### src/rtl/uart_rx_ctrl_pkg.sv
// Shared UART definitions: receive-sequencer state encoding and default baud timing.
package uart_rx_ctrl_pkg;

  typedef enum logic [2:0] {
    IDLE  = 3'd0,
    START = 3'd1,
    DATA  = 3'd2,
    STOP  = 3'd3,
    DONE  = 3'd4
  } uart_state_t;

  // 50 MHz system clock at 115200 baud
  localparam int UART_CLKS_PER_BIT = 434;

endpackage

### src/rtl/uart_rx_ctrl.sv
// UART receive sequencer: synchronises the line, finds the start bit, pulses the shift
// register at mid-bit for data+parity, then checks the stop bit and reports status.
module uart_rx_ctrl
  import uart_rx_ctrl_pkg::*;
#(
  parameter int WORD_LENGTH  = 8,
  parameter int CLKS_PER_BIT = UART_CLKS_PER_BIT,
  parameter int CNT_W        = 16
) (
  input  logic clk,
  input  logic reset,
  input  logic rx_in,
  input  logic parity,
  input  logic parity_int,
  output logic rx_bit,
  output logic shift,
  output logic busy,
  output logic rx_done,
  output logic parity_error,
  output logic framing_error
);

  localparam logic [CNT_W-1:0] HALF_LIMIT = CNT_W'(CLKS_PER_BIT / 2 - 1);
  localparam logic [CNT_W-1:0] FULL_LIMIT = CNT_W'(CLKS_PER_BIT - 1);
  localparam int               BIT_W      = $clog2(WORD_LENGTH + 2);
  // bitcnt value seen at the final (parity) shift
  localparam logic [BIT_W-1:0] LAST_BIT   = BIT_W'(WORD_LENGTH);

  logic             sync1_reg, sync2_reg, hist_reg;
  uart_state_t      state_reg, state_next;
  logic [CNT_W-1:0] cnt_reg, cnt_next;
  logic [BIT_W-1:0] bitcnt_reg, bitcnt_next;
  logic             perr_reg, perr_next;
  logic             ferr_reg, ferr_next;
  logic             tick;
  logic             fall;

  always_ff @(posedge clk) begin
    if (!reset) begin
      sync1_reg  <= 1'b1;
      sync2_reg  <= 1'b1;
      hist_reg   <= 1'b1;
      state_reg  <= IDLE;
      cnt_reg    <= '0;
      bitcnt_reg <= '0;
      perr_reg   <= 1'b0;
      ferr_reg   <= 1'b0;
    end else begin
      sync1_reg  <= rx_in;
      sync2_reg  <= sync1_reg;
      hist_reg   <= sync2_reg;
      state_reg  <= state_next;
      cnt_reg    <= cnt_next;
      bitcnt_reg <= bitcnt_next;
      perr_reg   <= perr_next;
      ferr_reg   <= ferr_next;
    end
  end

  assign fall = hist_reg & ~sync2_reg;

  always_comb begin
    tick = 1'b0;
    case (state_reg)
      START:      tick = (cnt_reg == HALF_LIMIT);
      DATA, STOP: tick = (cnt_reg == FULL_LIMIT);
      default:    tick = 1'b0;
    endcase
  end

  always_comb begin
    state_next  = state_reg;
    bitcnt_next = bitcnt_reg;
    perr_next   = perr_reg;
    ferr_next   = ferr_reg;
    shift       = 1'b0;
    rx_done     = 1'b0;
    case (state_reg)
      IDLE: begin
        if (fall) state_next = START;
      end
      START: begin
        if (tick) begin
          if (!sync2_reg) begin
            state_next  = DATA;
            bitcnt_next = '0;
            perr_next   = 1'b0;
            ferr_next   = 1'b0;
          end else begin
            state_next = IDLE;
          end
        end
      end
      DATA: begin
        if (tick) begin
          shift       = 1'b1;
          bitcnt_next = bitcnt_reg + 1'b1;
          if (bitcnt_reg == LAST_BIT) state_next = STOP;
        end
      end
      STOP: begin
        if (tick) begin
          ferr_next  = ~sync2_reg;
          perr_next  = parity ^ parity_int;
          state_next = DONE;
        end
      end
      DONE: begin
        rx_done    = 1'b1;
        state_next = IDLE;
      end
      default: state_next = IDLE;
    endcase
  end

  // The counter restarts on each state change and at every tick so DATA bits stay one period apart
  always_comb begin
    cnt_next = cnt_reg;
    if ((state_next != state_reg) || tick) begin
      cnt_next = '0;
    end else if (state_reg == START || state_reg == DATA || state_reg == STOP) begin
      cnt_next = cnt_reg + 1'b1;
    end
  end

  assign rx_bit        = sync2_reg;
  assign busy          = (state_reg != IDLE);
  assign parity_error  = perr_reg;
  assign framing_error = ferr_reg;

endmodule

### config.mk
export PLATFORM = asap7
export DESIGN_NAME = uart_rx_ctrl
export DESIGN_NICKNAME = d
export VERILOG_FILES = /design/src/rtl/uart_rx_ctrl_pkg.sv /design/src/rtl/uart_rx_ctrl.sv
export SDC_FILE = /design/constraint.sdc
export NUM_CORES = 1
export LEC_CHECK = 0
export BUFFER_PORTS_ARGS = -buffer_cell BUFx2_ASAP7_75t_R
export CAP_MARGIN = 0
export CORE_UTILIZATION = 59
export CORNER = WC
export CTS_CLUSTER_SIZE = 28
export DETAILED_ROUTE_END_ITERATION = 8
export PLACE_DENSITY = 0.77
export RECOVER_POWER = 25
export SYNTH_ARGS = -nofsm -noshare
export SYNTH_HDL_FRONTEND = slang
export SYNTH_SLANG_ARGS = --single-unit
export TNS_END_PERCENT = 20
### constraint.sdc
# times in ps, capacitances in fF
create_clock -name clk -period 626 [get_ports clk]
set_input_delay 0 -clock clk [delete_from_list [all_inputs] [get_ports clk]]
set_output_delay 0 -clock clk [all_outputs]
set_load 0.5 [all_outputs]
### Word level (Yosys, flattened, before mapping)

Index checks and enable logic that the tools add are counted.

| storage, ports and cells | value |
|---|---|
| input port bits | 5 |
| word-level logic and storage cells | 58 |
| bits in registers | 28 |
| output and inout port bits | 6 |

| operators by class | value |
|---|---|
| bitwise logic cells | 4 |
| add/subtract/negate cells | 2 |
| reduce and logical (&&, ||, !) cells | 11 |
| equal/unequal tests | 12 |
| multiplexer cells | 21 |

Operators with widths:

| cell | number |
|---|---|
| $add A16 B1 Y16 const B | 1 |
| $eq A16 B8 Y1 const B | 1 |
| $eq A16 B9 Y1 const B | 1 |
| $mux W3 | 5 |
| $mux W4 | 3 |
| $pmux W3 S4 | 1 |
| $ne A2 B2 Y1 const B | 4 |
| $pmux W4 S2 | 1 |
| $reduce_and A4 Y1 | 2 |
| $mux W1 | 7 |
| $eq A3 B2 Y1 const B | 2 |
| $pmux W1 S2 | 3 |
| $add A4 B1 Y4 const B | 1 |
| $eq A4 B4 Y1 const B | 1 |
| $reduce_bool A2 Y1 | 2 |
| $reduce_or A2 Y1 | 2 |
| $eq A3 B1 Y1 const B | 1 |
| $eq A3 B3 Y1 const B | 1 |
| $logic_not A3 Y1 | 1 |
| $logic_or A1 B1 Y1 | 3 |
| $ne A3 B3 Y1 | 1 |
| $reduce_bool A3 Y1 | 1 |
| $mux W2 | 1 |
| $not A1 Y1 | 2 |
| 2 further kinds | 2 |

### Logic depth before layout (Yosys ltp)

Gate-level depths: netlist (run 1).

| depth | value |
|---|---|
| depth after elaboration | 8 |
| depth in mapped cells | 8 |
| mapped depth without buffers | 6 |

### Least setup slack after synthesis (run 1)

OpenSTA, ideal clock, no wires.

| timing | value |
|---|---|
| kind | reg2reg |
| start point | reg state_reg[1] |
| end point | reg cnt_reg[15] |
| data required time | 598.4 ps |
| buffers on the path | 1 |
| cell stages (with the launch flop) | 8 |
| arrival | 494.1 ps |
| period minus slack after synthesis | 521.7 ps |
| slack | 104.3 ps |
| setup time | 27.6 ps |
| cell sequence | DFFHQNx1 BUFx6f AND2x4 OR5x2 OR5x2 OR4x1 XOR2x2 AND2x4 |

| on the way | value |
|---|---|
| longest elaborated chain between the ends | 8 |
| elaborated cells between the ends (all ways) | 17 |
| those cells by class | eq/ne (4); mux (7); reduce/logical (6) |

RTL lines:

| item | line | text |
|---|---|---|
| start: declaration | uart_rx_ctrl.sv:30 | `uart_state_t state_reg, state_next;` |
| start signal: assignment | uart_rx_ctrl.sv:52 | `state_reg <= state_next;` |
| $eq A3 B2 Y1 | uart_rx_ctrl.sv:64, uart_rx_ctrl.sv:78, uart_rx_ctrl.sv:121 |  |
| $reduce_or A2 Y1 | uart_rx_ctrl.sv:64 | `case (state_reg)` |
| $pmux W1 S2 | uart_rx_ctrl.sv:64 |  |
| $mux W3 (on tied branches) | uart_rx_ctrl.sv:102, uart_rx_ctrl.sv:95, uart_rx_ctrl.sv:83 |  |
| $pmux W3 S4 | uart_rx_ctrl.sv:78 | `case (state_reg)` |
| $ne A3 B3 Y1 | uart_rx_ctrl.sv:119 | `if ((state_next != state_reg) \|\| tick) begin` |
| $logic_or A1 B1 Y1 | uart_rx_ctrl.sv:119 |  |
| $reduce_or A2 Y1 (no line) | - |  |
| end signal: assignment | uart_rx_ctrl.sv:53 | `cnt_reg <= cnt_next;` |
| end: declaration | uart_rx_ctrl.sv:31 | `logic [CNT_W-1:0] cnt_reg, cnt_next;` |

Parallel ways exist; a longest one is shown, timed or not.
A chain may end at the register's enable or synchronous reset.

### Final worst setup path (run 1)

| timing | value |
|---|---|
| start point | reg state_reg[0] |
| end point | reg cnt_reg[15] |

The elaborated chain is that of the path after synthesis.

==> run_results.csv, run 1 <==
group,metric,value,unit
status,outcome,"finished, final reports clean",
detailed_routing,routed_wl_per_cell,1.49,um
critical_path,critPathKind,"register to register",
final_layout,antenna_cells,0,
run,max_cap_violations,0,
clock_network,cts-root-to-sink-buffers,2,
synth,synth_warn,1,
clock_network,worst_skew_pair.late_latency,80,ps
detailed_routing,first_pass_iters,2,
synth,synth_simple_gate_area_frac,0.347,
critical_path,crit_path_max_fanout,6,
sta,setup_violators_final,0,
global_routing,wire_length_of_the_first_global_routing_pass,555,um
synth,synthDominantCellAreaShare,0.395,
die,initial_util,0.619,
placed_design,pre_cts_slack,88.7,ps
final_layout,design.final.nets,180,
critical_path,slowest_stage,"DFFHQNx1_ASAP7_75t_R",
synth,synth_async_sr_flop_share,0,
global_routing,global_route.usage.total,0.0698,
synth,synth_comb_area_leader,"simple AND/OR/NAND/NOR gates",
detailed_routing,drtIter0Drc,4,
synth,syn_nets,163,
sta,clock-skew-final,11.1,ps
sta,setup_repair_after_global_routing_missed_its_margin,"no",
sta,slew_headroom,0.699,
placed_design,port-buffer-count,10,
die,fp.coreArea,33.4,um2
final_layout,fillerInstances,183,
final_layout,share_of_layout_cells_above_drive_strength_1,0.368,
clock_network,cts.reportedPaths.clkPinSlew,79,ps
die,die_w,7.92,um
detailed_routing,routed_wl,321,um
final_layout,final_area,22.9,um2
synth,yosysSeqAreaShare,0.395,
detailed_routing,antenna_violating_nets_post_route,0,
die,io-pin-count,11,
synth,postSynthAreaPerCell,0.131,um2
synth,cell_types_with_the_highest_counts_after_synthesis,"DFFHQNx1_ASAP7_75t_R, INVx1_ASAP7_75t_R, AND3x1_ASAP7_75t_R, NAND2x1_ASAP7_75t_R, OR3x1_ASAP7_75t_R",
synth,number_of_synthesized_register_bits,28,
detailed_routing,routed-via-count,1377,
die,die_h,7.92,um
synth,synth-main-ff-cell,"DFFHQNx1_ASAP7_75t_R",
critical_path,timing.critical_path.cells,"AND2x2 > OR5x2 > OR5x2 > OR4x1 > XOR2x2 > AND2x4",
critical_path,arrival,621,ps
clock_network,cts_buffers,3,
placed_design,dp_hpwl,229,um
synth,synth_top_cells_by_area,"DFFHQNx1_ASAP7_75t_R, AND3x1_ASAP7_75t_R, NAND2x1_ASAP7_75t_R, OR3x1_ASAP7_75t_R, XOR2x2_ASAP7_75t_R",
synth,cell_accounting_for_the_most_synthesized_area,"DFFHQNx1_ASAP7_75t_R",
critical_path,cp-start-kind,"register",
synth,post_synth_xor_area_fraction,0.0854,
min_path,hold_path_class,"primary input to register",
global_routing,via_count_of_the_first_global_routing_pass,1318,
sta,fmax,1810,MHz
final_layout,largest_register_ffs,16,
critical_path,cp_top_family,"simple AND/OR/NAND/NOR gates",
global_routing,grt_overflow,0,
sta,period_share,0.881,
placed_design,placement.cell_area,22.0,um2
power,power-per-cell-area,2790,nW/um2
sta,finalSetupTns,0,ps
final_layout,postLayoutCoreUtil,0.686,
critical_path,critical-path-top-cell-by-count,"OR5x2_ASAP7_75t_R",
sta,hold_violations,0,
clock_network,tritoncts_clock_tree,"built",
sta,tightest_slew,96.3,ps
power,leakage,295,nW
synth,yosys.area_share.adder,0,
placed_design,globalplace.congestion,0.518,
synth,netlist-cell-type-count,28,
synth,synth-compound-area-share,0.104,
die,design.die.area,62.7,um2
detailed_routing,per_cell_via_count_in_the_routed_design,6.38,
sta,shortest_period_the_worst_path_allows,552,ps
clock_network,cts_htree_levels,1,
critical_path,critical_path.n_buffers_inverters,0,
detailed_routing,detail_route.drc_violations,0,
synth,post_synth_inst_count,158,
final_layout,area_growth_syn_to_layout,10.9,%
sta,timing_max_transition_violations_final,0,
critical_path,type_of_destination_of_the_critical_path,"register",
die,rows,21,
critical_path,critical_path.max_stage_delay,118,ps
clock_network,ctsRootBufferMaster,"BUFx2_ASAP7_75t_R",
clock_network,clock_sinks,28,
clock_network,cts_resized,0,
global_routing,grt_max_degree,17,
power,vdd.ir_drop.worst,2.53,mV
critical_path,timing.critical_path.required,695,ps
synth,syn_area,20.7,um2
synth,synth.most_common_cell,"DFFHQNx1_ASAP7_75t_R",
sta,setup_slack,74.2,ps
power,fin_total_pwr,63.9,uW
placed cells by master, fill, tap and decap left out, drive strengths merged, types with 4 or more instances in the layout:
cell type  instances
DFFHQN            28
BUF               24
INV               16
NAND2             13
OR3               13
AND3              13
AND2              11
XOR2               7
AND4               6
OR4                5
NOR2               5
OR2                5
OAI21              4
XNOR2              4
AO21               4
OR5                4
through the flow:
step / hold WS [ps] / std cells
global placement: 29.5 / 203
floorplan: 2.21 / 158
global route: 4.82 / 216
CTS: 6.01 / 216
detailed placement: 30.1 / 203
finish: 7.70 / 216
final timing paths:
| path | start | end | slack [ps] | cells after the start |
|---|---|---|---|---|
| max reg2reg | state_reg[0]$_SDFF_PN0_ | cnt_reg[15]$_SDFFE_PP0P_ | 74 | 6 |
| min | parity_int | parity_error$_SDFFE_PN0P_ | 8 | 4 |
| min reg2reg | sync1_reg$_SDFF_PN1_ | rx_bit$_SDFF_PN1_ | 67 | 1 |
| max | state_reg[0]$_SDFF_PN0_ | cnt_reg[15]$_SDFFE_PP0P_ | 74 | 6 |
where the power goes:
part	leakage [nW]	switching, mW	internal (mW)
Combinational	218	0.00201	0.00216
Clock	3.89	0.0127	0.00450
Sequential	72.7	0.000374	0.0419
area by class of cell:
cell class                 count  area [um2]  area share
clock buffer                   3       0.219     0.00955
tap                           42        1.22      0.0535
sequential                    28        8.16       0.356
timing repair buffer          21        1.53      0.0668
inverter                      15       0.671      0.0293
clock inverter                 1      0.0729     0.00318
multi-input combinational    106        11.0       0.481
tightest hold or removal path, delay by kind of cell:
kind,cells,cell delay [ps]
AO/OA/AOI/OAI,1,36
XOR/XNOR,1,39
buffers and inverters,2,47
cell families after synthesis:
| family | after synthesis |
|---|---|
| buf+inv | 24 |
| simple gates | 76 |
| flops | 28 |
| compound gates | 19 |
| xor+xnor | 11 |
routing by layer:
layer  vias up  GRT usage  wire (um)
M7           -          0          0
M6           0          0          0
M5           0     0.0114          5
M4           9     0.0255         24
M3          73      0.155        173
M2         720      0.146        117
M1         575          -          -
timing repair:
| item | in CTS | in global routing |
|---|---|---|
| endpoints found under the hold margin | 12 | 0 |
| setup buffers | 0 | 0 |
| setup endpoints to repair | 0 | 0 |
| hold buffers | 9 | 0 |
(Power assumes the default switching activity.)
==> run 2, diff against run 1 <==
Settings changed: CORE_UTILIZATION 59 to 51, CTS_CLUSTER_DIAMETER set to 30, PLACE_DENSITY 0.77 to 0.68.
==> run 2 against run 1 <==
Effect of this change: hold slack improved by 3.2 ps; clock skew decreased by 3.4 ps; largest cell class unchanged; highest routed layer unchanged; clock power increased by 7%; die area increased by 12%; non-clock buffer count unchanged; via count about the same; count of clock-buffer cells in the layout increased by 1; critical endpoint unchanged; cell count increased by 1.9%.
==> run_results.csv, run 2 (synthesis gave the netlist of run 1 again) <==
group,metric,value,unit
die,fp.coreArea,39.2,um2
final_layout,antenna_cells,0,
status,outcome,"finished, final reports clean",
global_routing,via_count_of_the_first_global_routing_pass,1293,
final_layout,layout.cells.most_common,"DFFHQNx1_ASAP7_75t_R",
detailed_routing,detail_route.drc_violations,0,
die,die_h,8.36,um
die,initial_util,0.527,
clock_network,cts_buffers,3,
critical_path,timing.critical_path.cells,"AND2x2 > OR5x2 > OR5x2 > OR4x1 > XOR2x2 > AND2x4",
critical_path,type_of_destination_of_the_critical_path,"register",
final_layout,layout_common_cells,"DFFHQNx1_ASAP7_75t_R, BUFx2_ASAP7_75t_R, INVx1_ASAP7_75t_R",
placed_design,dp_hpwl,242,um
critical_path,rr_worst_depth,6,
detailed_routing,drtIter0Drc,37,
clock_network,tritoncts_clock_tree,"built",
detailed_routing,routed_wl_per_cell,1.49,um
sta,fmax,1830,MHz
clock_network,cts.reportedPaths.clkPinSlew,72,ps
sta,hold_violations,0,
final_layout,largest_register_ffs,16,
detailed_routing,per_cell_via_count_in_the_routed_design,6.26,
critical_path,slowest_stage,"DFFHQNx1_ASAP7_75t_R",
detailed_routing,routed_wl,327,um
sta,finalSetupTns,0,ps
die,design.die.area,70.0,um2
final_layout,final-seq-area,8.16,um2
final_layout,fillerInstances,210,
die,io-pin-count,11,
placed_design,pre_cts_slack,89.0,ps
detailed_routing,first_pass_iters,3,
power,power-per-cell-area,2820,nW/um2
critical_path,crit_path_max_fanout,6,
global_routing,global_route.usage.total,0.0621,
clock_network,cts-root-to-sink-buffers,2,
clock_network,clock_sinks,28,
critical_path,critPathKind,"register to register",
sta,setup_repair_after_global_routing_missed_its_margin,"no",
min_path,hold_path_class,"primary input to register",
critical_path,cp-start-kind,"register",
placed_design,placed_cell_count,207,
detailed_routing,antenna_violating_nets_post_route,0,
sta,timing_max_transition_violations_final,0,
min_path,hold_path_depth,4,
final_layout,multi_input_area,11.0,um2
clock_network,ctsRootBufferMaster,"BUFx2_ASAP7_75t_R",
final_layout,design.final.nets,180,
placed_design,globalplace.congestion,0.489,
sta,worst_hold_slack,10.9,ps
power,vdd.ir_drop.worst,1.02,mV
power,leakage,296,nW
sta,clock-skew-final,7.68,ps
placed_design,port-buffer-count,10,
clock_network,cts_htree_levels,1,
die,die_w,8.36,um
global_routing,grt_overflow,0,
global_routing,grt_max_degree,17,
sta,period_share,0.875,
clock_network,worst_skew_pair.late_latency,77,ps
sta,tightest_slew,95.9,ps
power,fin_total_pwr,65.0,uW
critical_path,critical_path.max_stage_delay,115,ps
critical_path,timing.critical_path.required,692,ps
sta,slew_headroom,0.700,
final_layout,area_growth_syn_to_layout,11.6,%
critical_path,arrival,614,ps
final_layout,share_of_layout_cells_above_drive_strength_1,0.368,
global_routing,wire_length_of_the_first_global_routing_pass,554,um
detailed_routing,routed-via-count,1378,
sta,setup_violators_final,0,
die,rows,23,
critical_path,critical-path-top-cell-by-count,"OR5x2_ASAP7_75t_R",
run,max_cap_violations,0,
sta,setup_slack,78.1,ps
final_layout,finish.cell_count_without_fillers,220,
sta,shortest_period_the_worst_path_allows,548,ps
[run 2: per-layer routing]
metal	wire length, um	track usage	part of all wire	vias to the layer above
M1	-	-	-	575
M2	140	0.149	0.43	722
M3	156	0.120	0.48	69
M4	20	0.0145	0.061	12
M5	9	0.0191	0.028	0
M6	0	0	0	0
M7	0	0	0	-
[run 2: cell type report]
cell class              count  share of cell area
flip-flops and latches     28               0.354
multi-input cells         106               0.478
inverters                  15              0.0291
repair buffers             21              0.0664
well taps                  46              0.0582
clock buffers               4              0.0145
[run 2: worst max-delay path, delay by kind of cell (launching register included)]
| family | cells | cell delay, ps |
|---|---|---|
| AND/OR/NAND/NOR | 5 | 364 |
| flip-flops | 1 | 115 |
| XOR/XNOR | 1 | 56 |
[run 2: worst paths after layout]
path	from	slack, ps	endpoint
worst max-delay path	state_reg[0]$_SDFF_PN0_	78	cnt_reg[15]$_SDFFE_PP0P_
worst max register to register	state_reg[0]$_SDFF_PN0_	78	cnt_reg[15]$_SDFFE_PP0P_
worst min register to register	sync1_reg$_SDFF_PN1_	67	rx_bit$_SDFF_PN1_
worst min-delay path	parity_int	11	parity_error$_SDFFE_PN0P_
[run 2: per-stage QoR]
step                      cell area, um2   util
after global placement              22.1  0.564
final                               23.1  0.588
after CTS                           23.1  0.589
after global routing                23.1  0.588
after detailed placement            22.1  0.564
after floorplan                     20.7      -
[run 2: timing repair]
| item | 4_1_cts | 5_1_grt |
|---|---|---|
| hold buffers | 9 | 0 |
| endpoints found under the setup margin | 0 | 0 |
| gates resized for setup | 0 | 0 |
| endpoints found under the hold margin | 12 | 0 |
| setup buffers | 0 | 0 |
[run 2: report_power, final]
group          switching (mW)  internal (mW)  total, mW  leakage, nW
Clock                  0.0123        0.00616     0.0184         4.71
Sequential           0.000347         0.0418     0.0423         72.7
Combinational         0.00198        0.00216    0.00435          218
==> run 3, diff against run 2 <==
Settings changed: CORE_ASPECT_RATIO set to 0.8.
==> run 3 against run 2 <==
Effect of this change: non-clock buffer count is the same; core utilization up 1.1 points; critical path depth did not move; maximum frequency is 0.18% higher; sequential share of layout area grew 0.27 points; global-route usage up 0.15 points; clock power hardly changed; worst setup slack better by 0.96 ps; sequential power hardly changed; clock skew grew 2.2 ps; die area grew 0.22%; first-iteration DRC count up 5.4%; critical path type unchanged; largest power group unchanged.
==> run_results.csv, run 3 (synthesis gave the netlist of run 1 again) <==
group,metric,value,unit
clock_network,clock_sinks,28,
sta,clock-skew-final,9.93,ps
placed_design,placement.cell_area,22.0,um2
sta,shortest_period_the_worst_path_allows,547,ps
global_routing,via_count_of_the_first_global_routing_pass,1293,
final_layout,layout.cells.most_common,"DFFHQNx1_ASAP7_75t_R",
critical_path,cp-start-kind,"register",
clock_network,tritoncts_clock_tree,"built",
detailed_routing,antenna_violating_nets_post_route,0,
run,max_cap_violations,0,
final_layout,design.final.nets,180,
clock_network,cts_post_setup_buffers_inserted,0,
sta,period_share,0.874,
clock_network,cts_htree_levels,1,
placed_design,port-buffer-count,10,
sta,fmax,1830,MHz
detailed_routing,routed_wl_per_cell,1.54,um
die,fp.coreArea,38.2,um2
die,design.die.area,70.1,um2
sta,tightest_slew,97.3,ps
sta,setup_repair_after_global_routing_missed_its_margin,"no",
die,rows,20,
detailed_routing,routed_wl,329,um
sta,setup_violators_final,0,
power,power-per-cell-area,2850,nW/um2
status,outcome,"finished, final reports clean",
placed_design,dp_hpwl,235,um
detailed_routing,maxUsedRoutingLayer,"M5",
detailed_routing,per_cell_via_count_in_the_routed_design,6.40,
final_layout,largest_register_ffs,16,
detailed_routing,m3WireLength,153,um
sta,hold_violations,0,
clock_network,cts.reportedPaths.clkPinSlew,70,ps
final_layout,postLayoutCoreUtil,0.599,
die,die_h,7.69,um
global_routing,global_route.usage.total,0.0636,
critical_path,timing.critical_path.required,687,ps
power,leakage,296,nW
final_layout,share_of_layout_cells_above_drive_strength_1,0.368,
global_routing,grt_max_degree,17,
detailed_routing,detail_route.drc_violations,0,
final_layout,layout_common_cells,"DFFHQNx1_ASAP7_75t_R, BUFx2_ASAP7_75t_R, INVx1_ASAP7_75t_R",
sta,timing_max_transition_violations_final,0,
global_routing,wire_length_of_the_first_global_routing_pass,563,um
clock_network,cts-root-to-sink-buffers,2,
detailed_routing,routed-via-count,1370,
final_layout,antenna_cells,0,
placed_design,globalplace.congestion,0.505,
detailed_routing,first_pass_iters,4,
final_layout,area_growth_syn_to_layout,10.8,%
detailed_routing,drtIter0Drc,39,
critical_path,crit_path_max_fanout,6,
die,die_w,9.12,um
clock_network,cts_buffers,3,
critical_path,arrival,608,ps
detailed_routing,m4_wirelength,19,um
die,io-pin-count,11,
critical_path,reg2reg_slack,79,ps
min_path,hold_path_class,"primary input to register",
final_layout,final_area,22.9,um2
die,initial_util,0.541,
detailed_routing,drt-m2-wl,146,um
global_routing,grt_overflow,0,
critical_path,type_of_destination_of_the_critical_path,"register",
sta,setup_slack,79.0,ps
clock_network,ctsRootBufferMaster,"BUFx2_ASAP7_75t_R",
placed_design,pre_cts_slack,92.1,ps
clock_network,worst_skew_pair.late_latency,78,ps
sta,finalSetupTns,0,ps
sta,slew_headroom,0.696,
critical_path,critPathKind,"register to register",
power,vdd.ir_drop.worst,1.08,mV
[run 3: repair_timing]
item	CTS	global route
hold buffers	9	0
setup endpoints to repair	0	0
resized for setup	0	0
endpoints found under the hold margin	11	0
[run 3: path summary, 6_finish.rpt]
check / cells past startpoint / end / start
setup / recovery: 6 / cnt_reg[15]$_SDFFE_PP0P_ / state_reg[0]$_SDFF_PN0_
hold / removal: 4 / parity_error$_SDFFE_PN0P_ / parity_int
setup reg to reg: 6 / cnt_reg[15]$_SDFFE_PP0P_ / state_reg[0]$_SDFF_PN0_
hold reg to reg: 1 / rx_bit$_SDFF_PN1_ / sync1_reg$_SDFF_PN1_
[run 3: metrics by stage]
step,power [mW],std cells,hold WS (ps)
floorplan,0.0469,158,2.21
global placement,0.0476,201,29.4
detailed placement,0.0476,201,30.0
CTS,0.0654,214,10.1
global route,0.0669,214,5.76
finish,0.0651,214,13.2
[run 3: worst max-delay path, cell delays in order (launching register included)]
cell	delay (ps)
DFFHQNx1_ASAP7_75t_R	114
AND2x2_ASAP7_75t_R	55
OR5x2_ASAP7_75t_R	102
OR5x2_ASAP7_75t_R	108
OR4x1_ASAP7_75t_R	71
XOR2x2_ASAP7_75t_R	55
AND2x4_ASAP7_75t_R	26
[run 3: metal layers]
layer	vias to the layer above	track usage
M7	-	0
M2	732	0.154
M5	0	0.0169
M4	13	0.0220
M1	575	-
M3	50	0.118
M6	0	0
[run 3: report_power, final]
part / leakage, nW / total (mW) / internal (mW) / switching, mW
registers: 72.7 / 0.0423 / 0.0418 / 0.000369
clock network: 4.71 / 0.0185 / 0.00616 / 0.0123
logic: 218 / 0.00437 / 0.00216 / 0.00200
[run 3: layout make-up]
class | instances | area, um2
Fill cell | 198 | 15.3
Multi-Input combinational cell | 106 | 11.0
Sequential cell | 28 | 8.16
Timing Repair Buffer | 21 | 1.53
Tap cell | 40 | 1.17
Inverter | 15 | 0.671
Clock buffer | 4 | 0.335
